Note: the PDK is modified. The flow below ran on IHP SG13G2 with a modified .lib file, in which the cells' delays, pin capacitances and power were randomly rescaled. The results are therefore not those of the original IHP SG13G2. The other PDK files (.lef, .gds, wire RC) are unchanged.

**config.mk**
```make
export PLATFORM = ihp-sg13g2
export DESIGN_NAME = gcd_share_ctrl
export DESIGN_NICKNAME = d
export VERILOG_FILES = /design/src/rtl/gcd_pkg.sv /design/src/rtl/rr_arb2.sv /design/src/rtl/gcd_share_ctrl.sv
export SDC_FILE = /design/constraint.sdc
export NUM_CORES = 1
export LEC_CHECK = 0
export ABC_AREA = 0
export ABC_CLOCK_PERIOD_IN_PS = 1500
export BUFFER_PORTS_ARGS = -buffer_cell sg13g2_buf_1
export CAP_MARGIN = 20
export CORE_MARGIN = 20
export CORE_UTILIZATION = 50
export DETAILED_ROUTE_END_ITERATION = 7
export HOLD_SLACK_MARGIN = 0.15
export LIB_FILES = /design/modified/sg13g2_stdcell_typ_1p20V_25C.lib
export PLACE_DENSITY_LB_ADDON = 0.12
export SYNTH_ARGS = -nofsm -noshare
export SYNTH_HDL_FRONTEND = slang
export SYNTH_SLANG_ARGS = --single-unit
```
**constraint.sdc**
```tcl
create_clock -name clk -period 1.5 [get_ports clk]
set_clock_uncertainty 0.1 [all_clocks]
set_input_delay 0.3 -clock clk [delete_from_list [all_inputs] [get_ports clk]]
set_output_delay 0.3 -clock clk [all_outputs]
set_load 0.1 [all_outputs]
```
**src/rtl/gcd_pkg.sv**
```systemverilog
// Shared definitions for the shared GCD / fraction-reduce engine.
//   W_DEF   : default operand/result width (unsigned)
//   state_t : engine sequencer states
package gcd_pkg;

    localparam int W_DEF = 4;

    typedef enum logic [2:0] {
        IDLE = 3'd0,
        LOAD = 3'd1,
        GCD  = 3'd2,
        DIV  = 3'd3,
        DONE = 3'd4
    } state_t;

endpackage

```
**src/rtl/rr_arb2.sv**
```systemverilog
// Two-way round-robin arbiter.
//   clk, rst  : clock, asynchronous active-high reset
//   req[1:0]  : request lines
//   grant_en  : arbitration cycle; the pointer advances only when this is high
//   gnt[1:0]  : one-hot winner (combinational), all zero when no request
//   ptr       : index of the requester served last
module rr_arb2 (
    input  logic       clk,
    input  logic       rst,
    input  logic [1:0] req,
    input  logic       grant_en,
    output logic [1:0] gnt,
    output logic       ptr
);

    // On a tie, the requester that was not served last wins.
    always_comb begin
        // NOTE: every always_comb output gets a default first so no latch is inferred.
        gnt = 2'b00;
        case (req)
            2'b01:   gnt = 2'b01;
            2'b10:   gnt = 2'b10;
            2'b11:   gnt = ptr ? 2'b01 : 2'b10;
            default: gnt = 2'b00;
        endcase
    end

    // Reset value 1 makes requester 0 win the first tie.
    always_ff @(posedge clk or posedge rst) begin
        if (rst) begin
            ptr <= 1'b1;
        end else if (grant_en && (req != 2'b00)) begin
            // NOTE: sequential state uses non-blocking assignments only.
            ptr <= gnt[1];
        end
    end

endmodule

```
**src/rtl/gcd_share_ctrl.sv**
```systemverilog
// Shares one iterative GCD / fraction-reduce engine between two requesters.
// Subtractive Euclid finds g, then both operands are divided by g through
// repeated subtraction. Results come back with a one-cycle done pulse.
//   clk, rst        : clock, asynchronous active-high reset
//   req[1:0]        : service requests, held until done[i]
//   a0, b0 / a1, b1 : operand pairs of requester 0 / 1
//   gnt[1:0]        : one-hot owner of the engine, from LOAD through DONE
//   busy            : engine not idle
//   done[1:0]       : one-cycle pulse to the served requester
//   gcd_out         : gcd(a, b)
//   res_a, res_b    : a / gcd, b / gcd
//   err             : a = b = 0 (all results zero)
module gcd_share_ctrl
    import gcd_pkg::*;
#(
    parameter int W = W_DEF
) (
    input  logic         clk,
    input  logic         rst,
    input  logic [1:0]   req,
    input  logic [W-1:0] a0,
    input  logic [W-1:0] b0,
    input  logic [W-1:0] a1,
    input  logic [W-1:0] b1,
    output logic [1:0]   gnt,
    output logic         busy,
    output logic [1:0]   done,
    output logic [W-1:0] gcd_out,
    output logic [W-1:0] res_a,
    output logic [W-1:0] res_b,
    output logic         err
);

    state_t       state, state_n;
    logic [1:0]   arb_gnt;
    logic         arb_ptr;
    logic [1:0]   gnt_q;
    logic [W-1:0] x, y, ra, rb, qa, qb, g;

    rr_arb2 u_arb (
        .clk      (clk),
        .rst      (rst),
        .req      (req),
        .grant_en (state == IDLE),
        .gnt      (arb_gnt),
        .ptr      (arb_ptr)
    );

    // State register
    always_ff @(posedge clk or posedge rst) begin
        if (rst) state <= IDLE;
        else     state <= state_n;
    end

    // Next-state logic
    always_comb begin
        state_n = state;
        case (state)
            IDLE: if (req != 2'b00) state_n = LOAD;
            LOAD: state_n = GCD;
            GCD: begin
                if (x == '0 && y == '0)                    state_n = DONE;
                else if (x == '0 || y == '0 || x == y)     state_n = DIV;
            end
            DIV:  if (ra < g && rb < g) state_n = DONE;
            DONE: state_n = IDLE;
            default: state_n = IDLE;
        endcase
    end

    // Engine datapath. Result registers load on the transition into DONE so
    // they are already valid during the done pulse, and hold until the next one.
    always_ff @(posedge clk or posedge rst) begin
        if (rst) begin
            gnt_q   <= '0;
            x       <= '0;
            y       <= '0;
            ra      <= '0;
            rb      <= '0;
            qa      <= '0;
            qb      <= '0;
            g       <= '0;
            gcd_out <= '0;
            res_a   <= '0;
            res_b   <= '0;
            err     <= 1'b0;
        end else begin
            case (state)
                IDLE: begin
                    if (req != 2'b00) gnt_q <= arb_gnt;
                end
                LOAD: begin
                    // The only cycle the operand inputs are sampled.
                    x  <= gnt_q[1] ? a1 : a0;
                    y  <= gnt_q[1] ? b1 : b0;
                    ra <= gnt_q[1] ? a1 : a0;
                    rb <= gnt_q[1] ? b1 : b0;
                    qa <= '0;
                    qb <= '0;
                    g  <= '0;
                end
                GCD: begin
                    if (x == '0 && y == '0) begin
                        g       <= '0;
                        gcd_out <= '0;
                        res_a   <= '0;
                        res_b   <= '0;
                        err     <= 1'b1;
                    end else if (x == '0) begin
                        g <= y;
                    end else if (y == '0 || x == y) begin
                        g <= x;
                    end else if (x > y) begin
                        x <= x - y;
                    end else begin
                        y <= y - x;
                    end
                end
                DIV: begin
                    if (ra < g && rb < g) begin
                        gcd_out <= g;
                        res_a   <= qa;
                        res_b   <= qb;
                        err     <= 1'b0;
                    end else begin
                        if (ra >= g) begin
                            ra <= ra - g;
                            qa <= qa + 1'b1;
                        end
                        if (rb >= g) begin
                            rb <= rb - g;
                            qb <= qb + 1'b1;
                        end
                    end
                end
                DONE: gnt_q <= '0;
                default: gnt_q <= '0;
            endcase
        end
    end

    assign gnt  = gnt_q;
    assign busy = (state != IDLE);
    assign done = (state == DONE) ? gnt_q : 2'b00;

endmodule

```
**ihp-sg13g2_excerpts/config.mk**
```make
# From ihp-sg13g2/config.mk (excerpt)
# A value set with ?= is a default, which the design's own settings replace.
export DONT_USE_CELLS += \
sg13g2_lgcp_1 \
sg13g2_sighold \
sg13g2_slgcp_1 \
sg13g2_dfrbp_2
export IO_PLACER_V ?= Metal2
export IO_PLACER_H ?= Metal3
export CORE_MARGIN ?= 17.5
export PLACE_DENSITY ?= 0.65
export MIN_ROUTING_LAYER    ?= Metal2
export MAX_ROUTING_LAYER    ?= Metal5
```
**ihp-sg13g2_excerpts/tech.lef**
```lef
# From ihp-sg13g2/lef/sg13g2_tech.lef (excerpt)
LAYER Metal1
  TYPE ROUTING ;
  DIRECTION HORIZONTAL ;
  PITCH 0.42 ;
  WIDTH 0.16 ;
END Metal1
LAYER Metal2
  TYPE ROUTING ;
  DIRECTION VERTICAL ;
  PITCH 0.48 ;
  WIDTH 0.20 ;
END Metal2
LAYER Metal3
  TYPE ROUTING ;
  DIRECTION HORIZONTAL ;
  PITCH 0.42 ;
  WIDTH 0.20 ;
END Metal3
LAYER Metal4
  TYPE ROUTING ;
  DIRECTION VERTICAL ;
  PITCH 0.48 ;
  WIDTH 0.20 ;
END Metal4
LAYER Metal5
  TYPE ROUTING ;
  DIRECTION HORIZONTAL ;
  PITCH 0.42 ;
  WIDTH 0.20 ;
END Metal5
# From ihp-sg13g2/lef/sg13g2_stdcell.lef (excerpt)
SITE CoreSite
  CLASS CORE ;
  SIZE 0.48 BY 3.78 ;
END CoreSite
```
**ihp-sg13g2_excerpts/setRC.tcl**
```tcl
# From ihp-sg13g2/setRC.tcl (excerpt)
# kohm/um and pF/um, for estimates until the routed wires are extracted.
set_layer_rc -layer Metal2 -resistance 2.53519E-03 -capacitance 1.69121E-04
set_layer_rc -layer Metal3 -resistance 1.54329E-03 -capacitance 1.82832E-04
set_layer_rc -layer Metal4 -resistance 6.31424E-04 -capacitance 1.66454E-04
set_layer_rc -layer Metal5 -resistance 6.84051E-04 -capacitance 8.57431E-05
set_wire_rc -signal -resistance 2.07259E-03 -capacitance 1.73072E-04
set_wire_rc -clock -resistance 2.48603E-03 -capacitance 1.44812E-04
```
**ihp-sg13g2_excerpts/modified/cells.lib**
```liberty
/* modified .lib: these are not the original PDK's values */
/* Excerpt of the modified library that the flow read. It holds, for a selection of cell families,
   the type with the most instances after synthesis (run 1). It also covers part of the worst setup
   path after synthesis (run 1). Some of that path's arcs have their delay table, with only the
   index points near the path's slews and loads. The other tables are samples, cut to their first
   index points. Everything else is left out. */
/* /design/modified/sg13g2_stdcell_typ_1p20V_25C.lib (modified) */
library (sg13g2_stdcell_typ_1p20V_25C) {
  delay_model : table_lookup;
  capacitive_load_unit (1,pf);
  leakage_power_unit : "1pW";
  time_unit : "1ns";
  voltage_unit : "1V";
  input_threshold_pct_fall : 50;
  input_threshold_pct_rise : 50;
  nom_voltage : 1.2;
  output_threshold_pct_fall : 50;
  output_threshold_pct_rise : 50;
  slew_lower_threshold_pct_fall : 20;
  slew_lower_threshold_pct_rise : 20;
  slew_upper_threshold_pct_fall : 80;
  slew_upper_threshold_pct_rise : 80;
  power_lut_template (POWER_7x7ds1) {
    variable_1 : input_transition_time;
    variable_2 : total_output_net_capacitance;
  }
  lu_table_template (TIMING_DELAY_7x7ds1) {
    variable_1 : input_net_transition;
    variable_2 : total_output_net_capacitance;
  }
  power_lut_template (passive_POWER_7x1ds1) {
    variable_1 : input_transition_time;
  }
  cell (sg13g2_a21oi_1) {
    area : 9.072;
    cell_leakage_power : 108.753;
    pin (Y) {
      direction : "output";
      function : "!((A1*A2)+B1)";
      max_capacitance : 0.3;
      timing () {
        related_pin : "A1";
        timing_sense : negative_unate;
        timing_type : combinational;
        cell_rise (TIMING_DELAY_7x7ds1) {
          index_1 ("0.0186, 0.0966, 0.174");
          index_2 ("0.001, 0.0234");
          values ( \
            "0.0286152, 0.109009", \
            "0.0443152, 0.128809", \
            "0.0529093, 0.145456" \
          );
        }
      }
    }
    pin (A1) {
      direction : "input";
      capacitance : 0.00334545;
    }
    pin (A2) {
      direction : "input";
      capacitance : 0.00338493;
    }
    pin (B1) {
      direction : "input";
      capacitance : 0.0031949;
    }
  }
  cell (sg13g2_and2_1) {
    area : 9.072;
    cell_leakage_power : 216.048;
    pin (X) {
      direction : "output";
      function : "(A*B)";
      max_capacitance : 0.3;
    }
    pin (A) {
      direction : "input";
      capacitance : 0.00315277;
    }
    pin (B) {
      direction : "input";
      capacitance : 0.00314479;
    }
  }
  cell (sg13g2_and3_1) {
    area : 12.7008;
    pin (X) {
      direction : "output";
      function : "(A*B*C)";
      max_capacitance : 0.3;
      timing () {
        related_pin : "A";
        timing_sense : positive_unate;
        timing_type : combinational;
        cell_rise (TIMING_DELAY_7x7ds1) {
          index_1 ("0.0966, 0.174");
          index_2 ("0.0648, 0.108");
          values ( \
            "0.182052, 0.251395", \
            "0.196507, 0.265955" \
          );
        }
      }
    }
    pin (A) {
      direction : "input";
      capacitance : 0.00314429;
    }
    pin (B) {
      direction : "input";
      capacitance : 0.00311787;
    }
    pin (C) {
      direction : "input";
      capacitance : 0.00312788;
    }
  }
  cell (sg13g2_buf_1) {
    area : 7.2576;
    cell_leakage_power : 119.142;
    pin (X) {
      direction : "output";
      function : "A";
      max_capacitance : 0.3;
      timing () {
        related_pin : "A";
        timing_sense : positive_unate;
        timing_type : combinational;
        cell_rise (TIMING_DELAY_7x7ds1) {
          index_1 ("0.174, 0.3294, 0.6408");
          index_2 ("0.039, 0.0648");
          values ( \
            "0.190765, 0.254788", \
            "0.219106, 0.282839", \
            "0.259984, 0.323637" \
          );
        }
      }
    }
    pin (A) {
      direction : "input";
      capacitance : 0.00201442;
    }
  }
  cell (sg13g2_dfrbpq_1) {
    area : 48.9888;
    cell_leakage_power : 490.095;
    pin (Q) {
      direction : "output";
      function : "IQ";
      max_capacitance : 0.3;
      timing () {
        related_pin : "CLK";
        timing_sense : non_unate;
        timing_type : rising_edge;
        cell_rise (TIMING_DELAY_7x7ds1) {
          index_1 ("0.0186, 0.0966, 0.174");
          index_2 ("0.039, 0.0648, 0.108, 0.18");
          values ( \
            "0.164221, 0.20878, 0.282896, 0.406386", \
            "0.187943, 0.232281, 0.306446, 0.430014", \
            "0.203776, 0.248107, 0.322249, 0.445768" \
          );
        }
      }
    }
    pin (CLK) {
      direction : "input";
      capacitance : 0.00357289;
      internal_power () {
        rise_power (passive_POWER_7x1ds1) {
          index_1 ("0.0186, 0.0966, 0.174");
          values ( \
            "0.00762229, 0.00735574, 0.00737396" \
          );
        }
      }
    }
    pin (D) {
      direction : "input";
      capacitance : 0.00183131;
    }
    pin (RESET_B) {
      direction : "input";
      capacitance : 0.00656179;
    }
    ff (IQ,IQN) {
      clear : "RESET_B'";
      clocked_on : "CLK";
      next_state : "D";
    }
  }
  cell (sg13g2_inv_1) {
    area : 5.4432;
    cell_leakage_power : 80.6441;
    pin (Y) {
      direction : "output";
      function : "!(A)";
      max_capacitance : 0.3;
      timing () {
        related_pin : "A";
        timing_sense : negative_unate;
        timing_type : combinational;
        cell_rise (TIMING_DELAY_7x7ds1) {
          index_1 ("0.0186, 0.0966, 0.174");
          index_2 ("0.001, 0.0234");
          values ( \
            "0.0178913, 0.0738603", \
            "0.0346551, 0.11082", \
            "0.0430296, 0.140096" \
          );
        }
      }
    }
    pin (A) {
      direction : "input";
      capacitance : 0.0025807;
    }
  }
  cell (sg13g2_mux2_1) {
    area : 18.144;
    cell_leakage_power : 436.02;
    pin (X) {
      direction : "output";
      function : "(!S*A0)+(S*A1)";
      max_capacitance : 0.3;
      timing () {
        related_pin : "A0";
        timing_sense : positive_unate;
        timing_type : combinational;
        cell_rise (TIMING_DELAY_7x7ds1) {
          index_1 ("0.0186, 0.0966, 0.174");
          index_2 ("0.001, 0.0234, 0.039");
          values ( \
            "0.0474351, 0.0898365, 0.116489", \
            "0.068758, 0.111359, 0.138069", \
            "0.083268, 0.126405, 0.153201" \
          );
        }
      }
    }
    pin (A0) {
      direction : "input";
      capacitance : 0.00289177;
    }
    pin (A1) {
      direction : "input";
      capacitance : 0.00299999;
    }
    pin (S) {
      direction : "input";
      capacitance : 0.00525232;
    }
  }
  cell (sg13g2_nand2_1) {
    area : 7.2576;
    cell_leakage_power : 96.6823;
    pin (Y) {
      direction : "output";
      function : "!(A*B)";
      max_capacitance : 0.3;
      timing () {
        related_pin : "A";
        timing_sense : negative_unate;
        timing_type : combinational;
        cell_rise (TIMING_DELAY_7x7ds1) {
          index_1 ("0.0186, 0.0966, 0.174");
          index_2 ("0.001, 0.0234");
          values ( \
            "0.0179472, 0.0686196", \
            "0.0345274, 0.102315", \
            "0.0428016, 0.129013" \
          );
        }
      }
      internal_power () {
        related_pin : "B";
        rise_power (POWER_7x7ds1) {
          index_1 ("0.0186, 0.0966");
          index_2 ("0.001, 0.0234");
          values ( \
            "0.00241687, 0.00259967", \
            "0.00222786, 0.00243101" \
          );
        }
      }
    }
    pin (A) {
      direction : "input";
      capacitance : 0.0034054;
    }
    pin (B) {
      direction : "input";
      capacitance : 0.00351418;
    }
  }
  cell (sg13g2_nor2_1) {
    area : 7.2576;
    cell_leakage_power : 111.117;
    pin (Y) {
      direction : "output";
      function : "!(A+B)";
      max_capacitance : 0.3;
      timing () {
        related_pin : "A";
        timing_sense : negative_unate;
        timing_type : combinational;
        cell_rise (TIMING_DELAY_7x7ds1) {
          index_1 ("0.0186, 0.0966");
          index_2 ("0.001, 0.0234");
          values ( \
            "0.0239103, 0.0985627", \
            "0.037398, 0.116303" \
          );
        }
      }
    }
    pin (A) {
      direction : "input";
      capacitance : 0.00413532;
    }
    pin (B) {
      direction : "input";
      capacitance : 0.00396992;
    }
  }
  cell (sg13g2_o21ai_1) {
    area : 9.072;
    cell_leakage_power : 124.107;
    pin (Y) {
      direction : "output";
      function : "!((A1+A2)*B1)";
      max_capacitance : 0.3;
      timing () {
        related_pin : "A1";
        timing_sense : negative_unate;
        timing_type : combinational;
        cell_rise (TIMING_DELAY_7x7ds1) {
          index_1 ("0.0186, 0.0966, 0.174");
          index_2 ("0.001, 0.0234, 0.039");
          values ( \
            "0.0661731, 0.221391, 0.327674", \
            "0.0943948, 0.253472, 0.360035", \
            "0.112745, 0.280927, 0.387881" \
          );
        }
      }
      internal_power () {
        related_pin : "B1";
        rise_power (POWER_7x7ds1) {
          index_1 ("0.0186, 0.0966");
          index_2 ("0.001, 0.0234");
          values ( \
            "0.00158805, 0.00206962", \
            "0.00144423, 0.0018483" \
          );
        }
      }
    }
    pin (A1) {
      direction : "input";
      capacitance : 0.00354013;
    }
    pin (A2) {
      direction : "input";
      capacitance : 0.00350763;
    }
    pin (B1) {
      direction : "input";
      capacitance : 0.00337011;
    }
  }
  cell (sg13g2_or4_1) {
    area : 14.5152;
    cell_leakage_power : 155.136;
    pin (X) {
      direction : "output";
      function : "(A+B+C+D)";
      max_capacitance : 0.3;
      timing () {
        related_pin : "A";
        timing_sense : positive_unate;
        timing_type : combinational;
        cell_rise (TIMING_DELAY_7x7ds1) {
          index_1 ("0.0186, 0.0966, 0.174");
          index_2 ("0.001, 0.0234");
          values ( \
            "0.045934, 0.0932899", \
            "0.0752284, 0.12248", \
            "0.0954713, 0.143563" \
          );
        }
      }
    }
    pin (A) {
      direction : "input";
      capacitance : 0.00258785;
    }
    pin (B) {
      direction : "input";
      capacitance : 0.00249715;
    }
    pin (C) {
      direction : "input";
      capacitance : 0.00246439;
    }
    pin (D) {
      direction : "input";
      capacitance : 0.00238229;
    }
  }
  cell (sg13g2_xnor2_1) {
    area : 14.5152;
    cell_leakage_power : 255.145;
    pin (Y) {
      direction : "output";
      function : "!(A^B)";
      max_capacitance : 0.3;
      timing () {
        related_pin : "A";
        timing_sense : non_unate;
        timing_type : combinational;
        cell_rise (TIMING_DELAY_7x7ds1) {
          index_1 ("0.0186, 0.0966, 0.174");
          index_2 ("0.001, 0.0234");
          values ( \
            "0.0429729, 0.147268", \
            "0.0647309, 0.172681", \
            "0.0782473, 0.19463" \
          );
        }
      }
    }
    pin (A) {
      direction : "input";
      capacitance : 0.00562179;
    }
    pin (B) {
      direction : "input";
      capacitance : 0.00508831;
    }
  }
}
```
Results with the modified .lib:
======== Cells and area after synthesis (run 1), for the excerpt's cell types ========
instances and area
  cell                           count  area of all instances (µm²)
  o21ai_1                        50     453.6
  dfrbpq_1                       47     2,302.5
  nand2_1                        38     275.8
  inv_1                          36     196.0
  nor2_1                         29     210.5
  buf_1                          26     188.7
  a21oi_1                        24     217.7
  xnor2_1                        15     217.7
  mux2_1                         10     181.4
  and2_1                         9      81.6
  or4_1                          2      29.0
  and3_1                         2      25.4
  types not in the excerpt (18)  133    1,561.7
  total                          421    5,941.7

======== Cell delays on the worst setup path before layout (run 1) ========
No wires, ideal clock.
launch
  kind .................................... register to output
  launch clock arrival .................... 0.0000 ns
arc by arc
  cell      arc     edge in and out  input slew (ns)  load capacitance (pF)  cell delay (ns)  output arrival (ns)
  dfrbpq_1  CLK->Q  rise->rise       0.0000           0.1073                 0.2762           0.2762
  buf_1     A->X    rise->rise       0.2726           0.0458                 0.2255           0.5017
  and3_1    A->X    rise->rise       0.1736           0.1000                 0.2530           0.7547
at the end point
  data arrival time ....................... 0.7547 ns
  required time ........................... 1.1000 ns
  setup slack ............................. 0.3453 ns

Results with the modified .lib:
==> results.json, run 1 <==
{
  "crit_family": "buffers and inverters",
  "routed-via-count": 3223,
  "final_cell_mix": "64 x buf_1, 50 x o21ai_1, 47 x dfrbpq_1",
  "ctsHtreeMaxLevel": 3,
  "place.detailed.hpwl_mm": 9.48,
  "die_h_um": 149,
  "fillers": 632,
  "synth-xor-area-share_pct": 3.66,
  "finalWeightedCongestion": 0.512,
  "drv_fanout": 0,
  "track_usage_pct": 7.96,
  "endpoint_kind": "register",
  "grt_max_degree": 9,
  "fin_tns_setup_ns": 0,
  "hp-start": "rb[3]",
  "drive_above_1_share_pct": 4.98,
  "clock-sinks": 47,
  "fmax_mhz": 730,
  "drc": 0,
  "numCtsBuffers": 9,
  "status": "finished, final reports clean",
  "synth_compound_area_share_pct": 19.4,
  "syn_area_per_cell_sq_um": 14.1,
  "cts-root-buf": "buf_4",
  "io_buffers": 37,
  "cts_tree": "done",
  "maxSlewHeadroom_pct": 84.8,
  "ys_types": 30,
  "crit_buf_inv": 3,
  "vias_per_cell": 6.42,
  "synth_cells": 421,
  "worstSetupPathType": "reg -> reg",
  "muxShareOfSynthArea_pct": 4.06,
  "worst_pin_slew_ns": 0.381,
  "synth.yosys.warnings": 1,
  "initial_core_util_pct": 51.8,
  "wl_mm": 12.4,
  "maxSlewViolCount": 0,
  "multi_input_area_sq_um": 3060,
  "ys_seq_area_share_pct": 38.8,
  "cap_violations": 0,
  "fin_area_sq_um": 6800,
  "nets": 523,
  "post-cts-setup-buffers": 0,
  "r2r_start": "state[1]",
  "wl_per_cell_um": 24.8,
  "antenna_cells": 0,
  "syn_to_final_growth_pct": 14.4,
  "max-vdd-ir-drop_uv": 7390,
  "setup_violations": 0,
  "synth-seq-cells": 47,
  "critPathLaunchType": "register",
  "rsz0062_at_grt": "false",
  "worstSkewPairLatency_ns": 0.20,
  "postCtsResizedCells": 0,
  "antenna_left": 0,
  "slowest_delay_ns": 0.33,
  "drtIter0Drc": 238,
  "finalCritPeriodShare_pct": 91.3,
  "hp-class": "reg -> reg",
  "grt_first_pass_wirelength_mm": 20.0,
  "synthesis.nets": 441,
  "hold_ws_ns": 0.149,
  "clock_tree.buffer_depth": 2,
  "first_pass_iters": 4,
  "overflow": 0,
  "power_density_nw_per_um2": 882,
  "rows": 28,
  "synth-simple-area-share_pct": 24.4,
  "cp-startpoint": "state[1]",
  "io-pin-count": 38,
  "core_area_sq_um": 11500,
  "synth_comb_area_leader": "simple AND/OR/NAND/NOR gates",
  "synthesis.area_sq_um": 5940,
  "crit_required_ns": 1.53,
  "worst_ep_arrival_time_ns": 1.40,
  "crit_fanout": 8,
  "final_common_cell": "buf_1",
  "antenna_found_initial": 0,
  "die_w_um": 149,
  "hold_viol_final": 0,
  "fin_crit_ns": 1.37,
  "path_cells": "inv_1 > nor2_1 > buf_1 > nand3_1 > o21ai_1 > dlygate4sd3_1",
  "hold_buffers": 32,
  "register_area_sq_um": 2300,
  "die-area_sq_um": 22200,
  "grt_pass1_vias": 3116,
  "worst_path_max_delay_cell": "dlygate4sd3_1",
  "path_clk_slew_ns": 0.05,
  "placed_area_sq_um": 6130,
  "leakage_nw": 372,
  "nWellTaps": 0
}
[layer usage]
metal   global-route usage, %  vias up  wire length (um)
Metal2                   21.7     1461              6720
Metal5                      0        -                 0
Metal4                 0.0634        0               671
Metal1                      -     1652                 -
Metal3                   11.4      110              5050
[area by class of cell]
cell class	instances	share of cell area [%]
multi-input cells	303	45.1
flip-flops and latches	47	33.9
repair buffers	105	15.9
inverters	37	3.04
clock buffers	10	2.14
[where the power goes]
part / total [mW] / internal [mW] / switching, mW
Clock: 0.539 / 0.224 / 0.314
Combinational: 3.48 / 1.24 / 2.24
Sequential: 1.98 / 1.63 / 0.342
Total: 5.99 / 3.10 / 2.89
[flip-flops by register name, summed over array words and instances (netlist names)]
name       cells
res_a          4
ra             4
gnt            2
qb             4
state          3
gcd_out        4
x              4
rb             4
y              4
u_arb.ptr      1
res_b          4
qa             4
err            1
g              4
[cell usage after synthesis]
cell type	instances	share of area (%)
a22oi_1	13	2.4
buf_1	26	3.2
nand3_1	18	2.7
nand2_1	38	4.6
mux2_1	10	3.1
nor2_1	29	3.5
and3_1	2	0.43
inv_1	36	3.3
nor4_1	6	1.1
buf_2	2	0.31
buf_8	5	2.0
and2_1	9	1.4
a221oi_1	12	2.9
dfrbpq_1	47	39
o21ai_1	50	7.6
xnor2_1	15	3.7
nor2b_1	12	1.8
a21oi_1	24	3.7
nand3b_1	14	3.0
mux2_2	3	1.0
buf_16	1	0.76
nand2b_1	13	2.0
inv_4	1	0.18
a21o_1	12	2.6
a21oi_2	1	0.24
nor3_1	13	2.0
or2_1	1	0.15
nor2b_2	1	0.21
or4_1	2	0.49
nand4_1	5	0.92
[worst paths after layout]
| check | end | slack (ns) | depth (start not counted) |
|---|---|---|---|
| worst max register to register | qb[3] | 0.13 | 6 |
| worst max-delay path | qb[3] | 0.13 | 6 |
| min in group asynchronous | res_a[1] | 0.29 | 2 |
| max in group asynchronous | gnt[1] | 0.74 | 4 |
| worst min-delay path | rb[3] | 0.15 | 2 |
| worst min register to register | rb[3] | 0.15 | 2 |
[per-stage QoR]
step           instances  setup WS [ns]  utilization (%)  power, mW
2_1_floorplan        421          0.114                -       4.59
3_3_place_gp         460          0.302             53.4       5.12
3_5_place_dp         460          0.274             53.4       5.19
4_1_cts              502          0.120             59.2       6.00
5_1_grt              502         0.0279             59.2       6.45
6_report             502          0.131             59.2       5.99
[worst reg2reg max path, stage by stage (launching register included)]
cell and delay, ns:
dfrbpq_1 0.18, inv_1 0.15, nor2_1 0.13, buf_1 0.20
nand3_1 0.12, o21ai_1 0.09, dlygate4sd3_1 0.33
[kinds of logic (layout without fill, tap and decap cells)]
logic type / count (synthesis) / after routing
flops: 47 / 47
simple gates: 163 / 163
compound gates: 112 / 112
xor+xnor: 15 / 15
buf+inv: 71 / 152
mux: 13 / 13
(Power assumes the default switching activity.)
==> run 2, diff against run 1 <==
- ABC_AREA: 0 -> 1
- SYNTH_HIERARCHICAL: unset -> 1
Results with the modified .lib:
==> results.json, run 2 <==
{
  "status": "finished, final reports clean",
  "routed-via-count": 2835,
  "rsz0062_at_grt": "false",
  "die_h_um": 144,
  "die_w_um": 144,
  "antenna_cells": 0,
  "crit_required_ns": 1.53,
  "path_clk_slew_ns": 0.05,
  "nWellTaps": 0,
  "finalWeightedCongestion": 0.500,
  "nets": 540,
  "rrSetupSlack_ns": 0.09,
  "maxSlewViolCount": 0,
  "track_usage_pct": 7.00,
  "clock_tree.buffer_depth": 2,
  "fmax_mhz": 709,
  "dp_worst_setup_slack_ns": 0.383,
  "setup_violations": 0,
  "synth_compound_area_share_pct": 16.0,
  "ys_top_cells_by_count": "102 x nor2_1, 70 x a21oi_1, 56 x inv_1, 47 x dfrbpq_1, 22 x nand2_1",
  "final_cell_mix": "102 x nor2_1, 70 x a21oi_1, 56 x inv_1",
  "hp-class": "reg -> reg",
  "ys_seq_area_share_pct": 42.2,
  "io_buffers": 37,
  "synth_comb_area_leader": "simple AND/OR/NAND/NOR gates",
  "drc": 0,
  "drive_above_1_share_pct": 12.3,
  "synth-main-ff-cell": "dfrbpq_1",
  "hold_ws_ns": 0.148,
  "fin_crit_ns": 1.41,
  "worst_pin_slew_ns": 0.385,
  "grt_first_pass_wirelength_mm": 17.1,
  "worstSetupPathType": "reg -> reg",
  "synth-simple-area-share_pct": 27.6,
  "muxShareOfSynthArea_pct": 0.997,
  "wl_mm": 10.3,
  "crit_fanout": 7,
  "io-pin-count": 38,
  "synth.yosys.warnings": 4,
  "grt_pass1_vias": 3038,
  "layout_setup_ws_ns": 0.0898,
  "antenna_found_initial": 0,
  "final_common_cell": "nor2_1",
  "place.detailed.hpwl_mm": 7.79,
  "synth-seq-cells": 47,
  "hp-start": "g[0]",
  "r2r_start": "g[1]",
  "drv_fanout": 0,
  "syn_to_final_growth_pct": 23.1,
  "ctsHtreeMaxLevel": 3,
  "rows": 26,
  "synthesis.nets": 436,
  "regToRegEndpoint": "res_b[1]",
  "synth_cells": 416,
  "worstSkewPairLatency_ns": 0.20,
  "maxSlewHeadroom_pct": 84.6,
  "synthesis.area_sq_um": 5460,
  "cap_violations": 0,
  "initial_core_util_pct": 53.3,
  "post-route-util_pct": 65.6,
  "die-area_sq_um": 20900,
  "vias_per_cell": 5.46,
  "synth_most_common_cell": "nor2_1",
  "hold_viol_final": 0,
  "grt_max_degree": 9,
  "overflow": 0,
  "numCtsBuffers": 9,
  "synth_top_area_share_pct": 42.2,
  "cts_tree": "done",
  "antenna_left": 0,
  "worstRegToRegCells": 13,
  "yosysTopAreaCell": "dfrbpq_1",
  "fin_total_pwr_mw": 6.81,
  "ys_top_cells_by_area": "dfrbpq_1 42%, nor2_1 14%, a21oi_1 12%, inv_1 5.6%, nand2_1 2.9%",
  "max-vdd-ir-drop_uv": 8310,
  "cp-startpoint": "g[1]",
  "syn_area_per_cell_sq_um": 13.1,
  "finalCritPeriodShare_pct": 94.0,
  "fin_tns_setup_ns": 0,
  "leakage_nw": 297,
  "drtIter0Drc": 115,
  "cts-root-buf": "buf_4",
  "worst_ep_arrival_time_ns": 1.44,
  "first_pass_iters": 4,
  "endpoint": "res_b[1]",
  "power_density_nw_per_um2": 1010,
  "wl_per_cell_um": 19.9,
  "critPathLaunchType": "register",
  "ys_types": 28,
  "clock-sinks": 47,
  "endpoint_kind": "register",
  "core_area_sq_um": 10200,
  "synth-xor-area-share_pct": 3.72
}
[run 2: worst min-delay path by stage]
stage	cells past startpoint	endpoint	slack (ns)
CTS	4	res_b[0]	0.15
detailed placement	2	res_b[0]	0.07
global placement	2	res_b[0]	0.07
global route	3	u_arb/ptr	0.17
floorplan	2	qb[1]	0.06
finish	2	g[0]	0.15
[run 2: kinds of logic after synthesis]
logic type | Yosys count
XOR/XNOR | 14
buffers and inverters | 79
AND/OR/NAND/NOR | 182
flip-flops | 47
AO/OA/AOI/OAI | 91
multiplexers | 3
[run 2: area by class of cell]
type                       count  area (sq um)
multi-input combinational    290          2640
inverter                      69           406
fill                         543          3520
sequential                    47          2300
timing repair buffer         103          1230
clock buffer                  10           145
[run 2: per-stage QoR]
step / std cells / instance area (sq um)
2_1_floorplan: 416 / 5460
3_3_place_gp: 463 / 5820
3_5_place_dp: 463 / 5820
4_1_cts: 519 / 6720
5_1_grt: 519 / 6720
6_report: 519 / 6720
[run 2: worst max-delay path, stage by stage, from the launching register on]
cell and delay [ns]:
dfrbpq_1 0.15, nand2_1 0.08, a21oi_2 0.06, nor2_1 0.03, nor2b_2 0.04, nor2_1 0.03
nor2_2 0.05, nor2_2 0.04, nor2_2 0.08, nand2_2 0.13, buf_2 0.16, nor2_2 0.04
nor2_1 0.02, dlygate4sd3_1 0.33
[run 2: report_power, final]
part / switching, mW / total (mW) / internal [mW]
clock: 0.309 / 0.534 / 0.224
sequential: 0.281 / 2.03 / 1.75
combinational: 2.81 / 4.25 / 1.44
total: 3.40 / 6.81 / 3.41
[run 2: repair_timing]
item                                    CTS  global route
hold endpoints to repair                 42             0
gates resized for setup                   0             2
hold buffers                             46             0
setup buffers                             0             0
endpoints found under the setup margin    0             3
[run 2: layer usage]
metal	global-route usage, %	vias to the layer above	routed length, um
Metal5	0	-	0
Metal3	12.0	32	4800
Metal4	0.0877	0	197
Metal1	-	1553	-
Metal2	16.4	1250	5350
==> run 3, diff against run 2 <==
- CORE_MARGIN: 20 -> 18
Results with the modified .lib:
==> results.json, run 3 (synthesis gave the netlist of run 2 again) <==
{
  "status": "finished, final reports clean",
  "grt_max_degree": 9,
  "place.detailed.hpwl_mm": 8.05,
  "die-area_sq_um": 19700,
  "placed_area_sq_um": 5780,
  "cap_violations": 0,
  "numCtsBuffers": 9,
  "fin_tns_setup_ns": 0,
  "nWellTaps": 0,
  "worstRegToRegCells": 14,
  "nets": 540,
  "rows": 27,
  "io_buffers": 37,
  "final_cell_mix": "102 x nor2_1, 70 x a21oi_1, 57 x buf_1",
  "wl_per_cell_um": 20.6,
  "hp-start": "state[1]",
  "path_cells": "dlygate4sd3_1 > inv_1 > nor3_1 > buf_1",
  "fmax_mhz": 695,
  "track_usage_pct": 7.77,
  "drv_fanout": 0,
  "slowest_delay_ns": 0.32,
  "hold_viol_final": 0,
  "cts-root-buf": "buf_4",
  "drc": 0,
  "die_w_um": 140,
  "vias_per_cell": 5.56,
  "grt_pass1_vias": 2925,
  "routed-via-count": 2888,
  "syn_to_final_growth_pct": 21.7,
  "ctsHtreeMaxLevel": 3,
  "maxSlewViolCount": 0,
  "fin_area_sq_um": 6640,
  "hold_end": "qb[0]",
  "crit_fanout": 2,
  "die_h_um": 140,
  "placedCellCount": 465,
  "worst_path_max_delay_cell": "dlygate4sd3_1",
  "fin_total_pwr_mw": 6.80,
  "max-vdd-ir-drop_uv": 11100,
  "initial_core_util_pct": 51.3,
  "first_pass_iters": 4,
  "worstSkewPairLatency_ns": 0.20,
  "grt_first_pass_wirelength_mm": 17.5,
  "worst_pin_slew_ns": 0.379,
  "clock-sinks": 47,
  "post-route-util_pct": 62.5,
  "regToRegEndpoint": "res_a[1]",
  "endpoint_kind": "output pin",
  "core_area_sq_um": 10600,
  "final_common_cell": "nor2_1",
  "rsz0062_at_grt": "false",
  "wl_mm": 10.7,
  "power_density_nw_per_um2": 1020,
  "cts_tree": "done",
  "post-cts-setup-buffers": 0,
  "crit_required_ns": 1.10,
  "finalWeightedCongestion": 0.564,
  "setup_violations": 0,
  "leakage_nw": 323,
  "r2r_start": "ra[0]",
  "critPathLaunchType": "register",
  "drive_above_1_share_pct": 10.8,
  "overflow": 0,
  "hp-class": "reg -> reg",
  "fin_crit_ns": 1.44,
  "antenna_cells": 0,
  "rrSetupSlack_ns": 0.17,
  "io-pin-count": 38,
  "antenna_found_initial": 0,
  "finalCritPeriodShare_pct": 95.9,
  "maxSlewHeadroom_pct": 84.9,
  "antenna_left": 0,
  "clock_tree.buffer_depth": 2,
  "worst_ep_arrival_time_ns": 1.04,
  "min_path_cells": 2,
  "worstSetupPathType": "reg -> out",
  "path_clk_slew_ns": 0.05,
  "drtIter0Drc": 178,
  "layoutNonFillerInstCount": 519
}
-- run 3: changes by cell type in the layout (fill, tap and decap cells not counted), sizes merged --
cell         delta
dlygate4sd3     -2
buf             +2
-- run 3: layout make-up --
| type | instances | area, sq um |
|---|---|---|
| Sequential cell | 47 | 2300 |
| Inverter | 69 | 406 |
| Clock buffer | 10 | 145 |
| Timing Repair Buffer | 103 | 1150 |
| Multi-Input combinational cell | 290 | 2640 |
| Fill cell | 592 | 3990 |
-- run 3: worst max-delay path, delay by kind of cell (launching register included) --
family	cells	cell delay, ns
buf+inv	3	0.67
flops	1	0.11
simple gates	1	0.06
-- run 3: stage by stage --
| stage | setup slack (ns) | hold slack, ns |
|---|---|---|
| floorplan | 0.132 | 0.0610 |
| global placement | 0.436 | 0.0690 |
| detailed placement | 0.410 | 0.0675 |
| CTS | 0.0472 | 0.152 |
| global route | 0.0195 | 0.171 |
| finish | 0.0617 | 0.152 |
-- run 3: per-layer routing --
layer   wire (um)  GRT usage, %  vias to the layer above
Metal5          0             0                        -
Metal2       5420          18.8                     1292
Metal4        227             0                        0
Metal3       5050          12.9                       43
Metal1          -             -                     1553
-- run 3: power breakdown --
| group | internal, mW | switching [mW] | total (mW) |
|---|---|---|---|
| sequential | 1.75 | 0.284 | 2.04 |
| clock | 0.224 | 0.319 | 0.543 |
| combinational | 1.40 | 2.82 | 4.22 |
| total | 3.37 | 3.43 | 6.80 |
-- run 3: repair_timing --
item | CTS | global route
gates resized for setup | 0 | 0
endpoints found under the hold margin | 41 | 0
hold buffers | 44 | 0
-- run 3: worst max path at each step --
stage / start / endpoint / slack, ns
after floorplan: rst / err / 0.13
after global placement: gnt[1] / done[1] / 0.44
after detailed placement: state[1] / res_a[1] / 0.41
after CTS: gnt[0] / done[0] / 0.05
after global routing: gnt[0] / done[0] / 0.02
final: gnt[0] / done[0] / 0.06
